`src/rtl/md5_round_seq_pkg.sv`:
```
// Shared definitions for the MD5 round sequencer: state encodings, round
// function select codes, round count and the per-function g multiplier/offset.
package md5_round_seq_pkg;

    typedef enum logic [1:0] {
        SEQ_IDLE = 2'd0,
        SEQ_RUN  = 2'd1,
        SEQ_DONE = 2'd2
    } seq_state_t;

    localparam logic [1:0] FUNC_F = 2'd0;
    localparam logic [1:0] FUNC_G = 2'd1;
    localparam logic [1:0] FUNC_H = 2'd2;
    localparam logic [1:0] FUNC_I = 2'd3;

    localparam int         MD5_ROUNDS = 64;
    localparam logic [5:0] LAST_ROUND = 6'(MD5_ROUNDS - 1);

    // g = (mult * round + offset) mod 16, one pair per round function
    localparam logic [3:0] G_MULT_F = 4'd1;
    localparam logic [3:0] G_OFF_F  = 4'd0;
    localparam logic [3:0] G_MULT_G = 4'd5;
    localparam logic [3:0] G_OFF_G  = 4'd1;
    localparam logic [3:0] G_MULT_H = 4'd3;
    localparam logic [3:0] G_OFF_H  = 4'd5;
    localparam logic [3:0] G_MULT_I = 4'd7;
    localparam logic [3:0] G_OFF_I  = 4'd0;

    function automatic logic [3:0] g_mult(input logic [1:0] func);
        case (func)
            FUNC_F:  return G_MULT_F;
            FUNC_G:  return G_MULT_G;
            FUNC_H:  return G_MULT_H;
            default: return G_MULT_I;
        endcase
    endfunction

    function automatic logic [3:0] g_offset(input logic [1:0] func);
        case (func)
            FUNC_F:  return G_OFF_F;
            FUNC_G:  return G_OFF_G;
            FUNC_H:  return G_OFF_H;
            default: return G_OFF_I;
        endcase
    endfunction

endpackage

```
`src/rtl/md5_gidx.sv`:
```
// Combinational round index -> message word index g and round function select.
// Kept separate so an unrolled datapath can instantiate one per round.
module md5_gidx
    import md5_round_seq_pkg::*;
(
    input  logic [5:0] round,
    output logic [3:0] g,
    output logic [1:0] func
);

    // Function is the round's quarter; g arithmetic is done in 4 bits so it wraps mod 16
    always_comb begin
        func = round[5:4];
        g    = g_mult(round[5:4]) * round[3:0] + g_offset(round[5:4]);
    end

endmodule

```
`src/rtl/md5_round_seq.sv`:
```
// MD5 round sequencer: steps rounds 0..63 on datapath acknowledges, flags
// block completion and counts completed blocks.
// Optional feature: define MD5_SEQ_BURST_EN to let a new block start on the
// final advance of the current one, skipping the DONE bubble.
module md5_round_seq
    import md5_round_seq_pkg::*;
(
    input  logic        clk_i,
    input  logic        rst_i,
    input  logic        start_i,
    output logic        ready_o,
    input  logic        abort_i,
    input  logic        adv_i,
    output logic        step_o,
    output logic [5:0]  round_o,
    output logic [3:0]  g_o,
    output logic [1:0]  func_o,
    output logic        done_o,
    output logic [15:0] blocks_o
);

`ifdef MD5_SEQ_BURST_EN
    localparam bit BURST_EN = 1'b1;
`else
    localparam bit BURST_EN = 1'b0;
`endif

    seq_state_t  state;
    seq_state_t  state_next;
    logic [5:0]  round_q;
    logic [5:0]  round_next;
    logic [15:0] blocks_q;
    logic [15:0] blocks_next;
    logic        done_q;
    logic        done_next;
    logic        at_last;

    md5_gidx u_gidx (
        .round (round_q),
        .g     (g_o),
        .func  (func_o)
    );

    // Next-state, round and counter update; abort outranks advance, advance outranks burst start
    always_comb begin
        state_next  = state;
        round_next  = round_q;
        blocks_next = blocks_q;
        done_next   = 1'b0;
        at_last     = (round_q == LAST_ROUND);
        ready_o     = (state == SEQ_IDLE) ||
                      (BURST_EN && (state == SEQ_RUN) && adv_i && at_last);
        step_o      = (state == SEQ_RUN);
        case (state)
            SEQ_IDLE: begin
                if (start_i) begin
                    state_next = SEQ_RUN;
                    round_next = '0;
                end
            end
            SEQ_RUN: begin
                if (abort_i) begin
                    state_next = SEQ_IDLE;
                    round_next = '0;
                end else if (adv_i) begin
                    if (at_last) begin
                        blocks_next = blocks_q + 16'd1;
                        done_next   = 1'b1;
                        round_next  = '0;
                        if (BURST_EN && start_i) begin
                            state_next = SEQ_RUN;
                        end else begin
                            state_next = SEQ_DONE;
                        end
                    end else begin
                        round_next = round_q + 6'd1;
                    end
                end
            end
            SEQ_DONE: begin
                state_next = SEQ_IDLE;
            end
            default: begin
                state_next = SEQ_IDLE;
                round_next = '0;
            end
        endcase
    end

    // State, round, done pulse and block count registers with synchronous reset
    always_ff @(posedge clk_i) begin
        if (rst_i) begin
            state    <= SEQ_IDLE;
            round_q  <= '0;
            blocks_q <= '0;
            done_q   <= 1'b0;
        end else begin
            state    <= state_next;
            round_q  <= round_next;
            blocks_q <= blocks_next;
            done_q   <= done_next;
        end
    end

    assign round_o  = round_q;
    assign done_o   = done_q;
    assign blocks_o = blocks_q;

endmodule
```
`config.mk`:
```
export PLATFORM = asap7
export DESIGN_NAME = md5_round_seq
export DESIGN_NICKNAME = d
export VERILOG_FILES = /design/src/rtl/md5_round_seq_pkg.sv /design/src/rtl/md5_gidx.sv /design/src/rtl/md5_round_seq.sv
export SDC_FILE = /design/constraint.sdc
export NUM_CORES = 1
export LEC_CHECK = 0
export BUFFER_PORTS_ARGS = -buffer_cell BUFx2_ASAP7_75t_R
export CAP_MARGIN = 5
export CORE_MARGIN = 1
export CORE_UTILIZATION = 55
export CORNER = TC
export CTS_CLUSTER_SIZE = 25
export DETAILED_ROUTE_END_ITERATION = 6
export PLACE_DENSITY = 0.83
export SLEW_MARGIN = 20
export SYNTH_ARGS = -nofsm -noshare
export SYNTH_HDL_FRONTEND = slang
export SYNTH_SLANG_ARGS = --single-unit
```
`constraint.sdc`:
```
# times in ps, capacitances in fF
create_clock -name clk_i -period 480 [get_ports clk_i]
set_input_delay 48 -clock clk_i [delete_from_list [all_inputs] [get_ports clk_i]]
set_output_delay 48 -clock clk_i [all_outputs]
set_load 5 [all_outputs]
```
* Word level (Yosys, flattened, before mapping) *
Index checks and enable logic that the tools add are counted.

word-level totals
  bits of input ports = 5
  register bits after elaboration = 25
  logic and storage cells = 39
  output and inout port bits = 31

cells by class
  equal/unequal tests = 8
  multiplexer cells = 13
  $mul = 1
  reduce and logical (&&, ||, !) cells = 6
  $add $sub $neg = 3
  bitwise operators = 4

operator list
  operator                 number
  $mux W6                  4
  $pmux W6 S3              1
  $add A16 B1 Y16 const B  1
  $pmux W3 S3              1
  $mux W2                  4
  $add A6 B1 Y6 const B    1
  $eq A6 B6 Y1 const B     1
  $pmux W3 S2              1
  $reduce_and A3 Y1        2
  $add A4 B3 Y4            1
  $eq A2 B1 Y1 const B     2
  $eq A2 B2 Y1 const B     2
  $logic_not A2 Y1         2
  $mul A3 B4 Y4            1
  $not A1 Y1               4
  $pmux W2 S2              1
  $reduce_and A4 Y1        1
  $reduce_or A4 Y1         1
  $ne A3 B2 Y1 const B     1
  $ne A3 B3 Y1 const B     1
  $ne A2 B2 Y1 const B     1
  $mux W1                  1

* Longest topological paths before layout *
  word-level depth = 5
  mapped depth = 10
  depth with buffers taken out = 9

* Hierarchy *
From an unflattened synthesis, not the netlist that was laid out.

unflattened totals
  cell total of the unflattened synthesis = 176
  area total of the unflattened synthesis = 21.987 µm²

by module, submodules not included
  module         times used  seq. area each (µm²)  area an instance (µm²)  cells each
  md5_round_seq  1           7.290                 18.590                  148
  md5_gidx       1           0.000                 3.397                   28

* Worst setup path before layout *
No wires, ideal clock.

  path kind = register -> output
  start = register round_q[4] (netlist: round_o[4])
  end = output g_o[3]
  path buffers = 1
  slack = 61.2 ps
  required time = 432.0 ps
  data arrival time = 370.8 ps
  cell stages (with the launch flop) = 11
  path through = DFFHQNx1 > BUFx2 > NOR2x1 > XNOR2x2 > XNOR2x2 > FAx1 > XNOR2x2 > XNOR2x2 > XNOR2x2 > XNOR2x2 > XNOR2x2

on the way
  cells in the longest elaborated chain, start to end = 4
  elaborated cells on any way between the ends = 7
  classes of those cells = 1 x add/sub; 1 x mul; 2 x eq/ne; 2 x mux; 1 x reduce/logical

ends and longest elaborated chain
  element                               line                                              RTL
  start: declaration                    md5_round_seq.sv:30                               logic [5:0] round_q;
  start signal: assignment              md5_round_seq.sv:99                               round_q <= round_next;
  $eq A2 B2 Y1 (tied with other cells)  md5_round_seq_pkg.sv:30, md5_round_seq_pkg.sv:39
  $pmux W3 S3                           md5_round_seq_pkg.sv:30                           case (func)
  $mul A3 B4 Y4                         md5_gidx.sv:14                                    g = g_mult(round[5:4]) * round[3:0] + g_offset(round[5:4]);
  $add A4 B3 Y4 *                       md5_gidx.sv:14
  end: declaration                      md5_round_seq.sv:16                               output logic [3:0] g_o,

Mark *: on every way between the ends. The rest lies on a longest branch, timed or not.

* Worst setup path after layout *
Same ends and word-level chain as after synthesis.

==> results by group <==
Timing
  • Achievable Freq: 2130 MHz
  • Setup TNS: 0 ps
  • RSZ-0062 raised after global routing: no
  • Tcrit/Tclk final: 97.9%
  • Max-slew violations: 0
  • Slew @ Worst Pin: 111 ps
  • Min Tclk post-route: 470 ps
  • Clock Skews: 4.63 ps
  • Final Hold Fails: 0
  • Worst relative slew slack: 65.2%
  • Endpoints failing setup: 0
  • Hold Slack: 16.7 ps

Clock tree
  • Worst-skew pair later-pin latency: 49 ps
  • Clock sink total: 25
  • Clk pin slew, worst setup/hold paths: 41 ps
  • CTS Buffer Depth: 2
  • CTS Buf Count: 3
  • H-tree Lvls: 1
  • Hold buffers post-CTS: 0
  • Clock root buffer: BUFx2
  • CTS tree: done

Floorplanning
  • Die area: 68.6 sq um
  • Die X-Extent: 8.28 um
  • Core ar.: 36.9 sq um
  • I/O pins: 36
  • Chip height: 8.28 um
  • Initial Utilization: 58.8%
  • Row count: 22

Route
  • M2 WL: 142 um
  • Via count: 1659
  • DRC: 0
  • Router iterations before antenna repair: 2
  • Vias/cell: 6.43
  • Routed wire length on M4: 43 um
  • M3 routed WL: 208 um
  • Detailed Route WL: 409 um
  • Post-route ant nets: 0
  • Wire per inst: 1.59 um
  • Number of DRC markers in iteration 0: 25

Critical path
  • WS Path Type: flop to output pin
  • R2R Setup Slk: 124 ps
  • Capturing point of the worst reg2reg path: blocks_o[12]
  • Critical path endpoint: g_o[3]
  • Critical-path maximum fanout: 2
  • Worst r2r src: round_o[0]
  • Critical path's largest stage delay: 66 ps
  • Worst reg2reg path depth: 7
  • CP startpoint kind: flop
  • Critical Path AT: 422 ps
  • WP data required: 432 ps
  • Crit. End Element: output pin
  • Crit. Startpoint: round_o[4]
  • Most used cell, CP: XNOR2x2
  • Slowest library cell on the worst path: DFFHQNx1
  • Crit path cell chain: NOR2x1, XNOR2x2, XNOR2x2, FAx1, XNOR2x2, XNOR2x2, XNOR2x2, XNOR2x2, XNOR2x2, BUFx3

Synth
  • Yosys cell types: 27
  • Yosys warns: 1
  • Syn_nets: 184
  • Synth top cells by count: INVx1 (29), DFFHQNx1 (25), XNOR2x2 (18), OR3x1 (17), AND3x1 (12)
  • Register area share after synthesis: 33.6%
  • Area leader, netlist: DFFHQNx1
  • Most frequent cell after synthesis: INVx1
  • Cells after Synth: 178
  • Synth area leaders: DFFHQNx1 (34%), XNOR2x2 (13%), OR3x1 (6.9%)
  • Synth Flop Type: DFFHQNx1
  • Syn_area_per_cell: 0.122 sq um
  • Post-synth ARST share: 0%
  • Post-synth top area share: 33.6%
  • Cell Area, Synth: 21.7 sq um
  • FF+latch count, synth: 25

Power
  • Worst vdd ir: 0.00159 V
  • Clock power frac: 27.2%
  • Flop pwr share: 64.0%
  • P_sw: 0.0232 mW
  • PwrDens: 3770 nW/um^2
  • Comb pwr share: 8.8%
  • P_int: 0.0733 mW
  • Sw Share: 24.0%
  • Leakage: 25.7 nW

GRT
  • Pin count of the biggest net entering global routing: 18
  • Vias in the first global route: 1530
  • First-pass GRT wire length: 665 um
  • Total Routing Usage GR: 7.37%
  • GR Overflow Total: 0

Run status
  • Status: complete, no violations

Placed design
  • Gpl congestion: 0.497
  • Port Buf Inserts: 35
  • Post-DP HPWL: 311 um

Cells and area
  • Area delta synth->final: 18.1%
  • Antenna cells: 0
  • Nets: 221
  • Fraction of layout cells with a size suffix above 1: 38.3%

Run
  • Max Cap Violations: 0

Hold path
  • Hold/Removal Path Class: primary input to flop
placed cells by master (no fill, tap or decap):
cell type and count:
FAx1 1, OR4x1 11, AOI211x1 1, OR3x1 17, AND3x1 12, AND4x1 1, AO21x1 7, BUFx2 38
OR5x1 1, AO32x1 1, NAND2x1 7, OR2x2 1, NOR2x1 9, OA211x2 2, MAJx2 1, DFFHQNx1 25
NOR3x1 1, OAI21x1 4, OA21x2 4, AND5x1 1, XNOR2x2 18, BUFx3 8, AND2x2 10, AOI221x1 1
INVx1 29, AOI21x1 3
state kept, by name, indices dropped and copies added (netlist names):
register  count
round_o       6
done_o        1
blocks_o     16
state         2
worst min-delay path by stage:
stage	to	slack, ps	cells after the start	startpoint
2_1_floorplan	blocks_o[12]	63	1	blocks_o[12]
3_3_place_gp	blocks_o[15]	65	3	blocks_o[15]
3_5_place_dp	blocks_o[12]	67	1	blocks_o[12]
4_1_cts	blocks_o[15]	18	2	rst_i
5_1_grt	round_o[3]	15	2	rst_i
6_report	blocks_o[15]	17	2	rst_i
power by group through the flow:
| stage | clock (mW) | combinational (mW) | sequential [mW] |
|---|---|---|---|
| 6_report | 0.0263 | 0.00849 | 0.0617 |
| 3_3_place_gp | 0 | 0.00807 | 0.0646 |
| 4_1_cts | 0.0264 | 0.00838 | 0.0617 |
| 2_1_floorplan | 0 | 0.00663 | 0.0645 |
| 3_5_place_dp | 0 | 0.00818 | 0.0647 |
| 5_1_grt | 0.0282 | 0.00884 | 0.0617 |
worst max-delay path: cells and delay by family (launching register included):
family	cells	cell delay, ps
xor gates and xnor gates	7	238
DFF	1	66
buffers and inverters	1	23
adders and majority gates	1	23
and+or+nand+nor	1	21
stage by stage:
stage,utilization [%],instance area [sq um],total power [mW],setup WS [ps],instances
3_5_place_dp,67.7,25.0,0.0729,39.0,250
3_3_place_gp,67.7,25.0,0.0727,45.2,250
2_1_floorplan,-,21.7,0.0711,61.2,178
6_report,69.4,25.6,0.0965,10.2,258
5_1_grt,69.4,25.6,0.0988,0.221,258
4_1_cts,68.7,25.3,0.0965,5.23,255
cells by family after synthesis:
logic type,synth area share (%)
DFF,33.6
adders and majority gates,1.55
and+or+nand+nor,30.0
xor gates and xnor gates,13.3
buffers and inverters,9.68
AOI/OAI and AO/OA,11.8
routing by layer:
metal  GRT usage, %  up-vias  share of wire (%)
M2             16.0      866                 35
M5             1.79        0                3.7
M3             15.2      115                 51
M1                -      655                  -
M4             2.68       23                 11
M7                0        -                  0
M6                0        0                  0
final cells by class:
cell class,instances,area (sq um)
Tap cell,44,1.28
Clock buffer,4,0.292
Fill cell,208,11.3
Timing Repair Buffer,42,3.18
Multi-Input combinational cell,114,12.3
Sequential cell,25,7.29
Inverter,29,1.27
what timing repair did:
item / in CTS / in global routing
pin swaps: 0 / 2
gates resized for setup: 0 / 1
setup buffers: 1 / 3
endpoints found under the setup margin: 1 / 1
(Power assumes the default switching activity.)
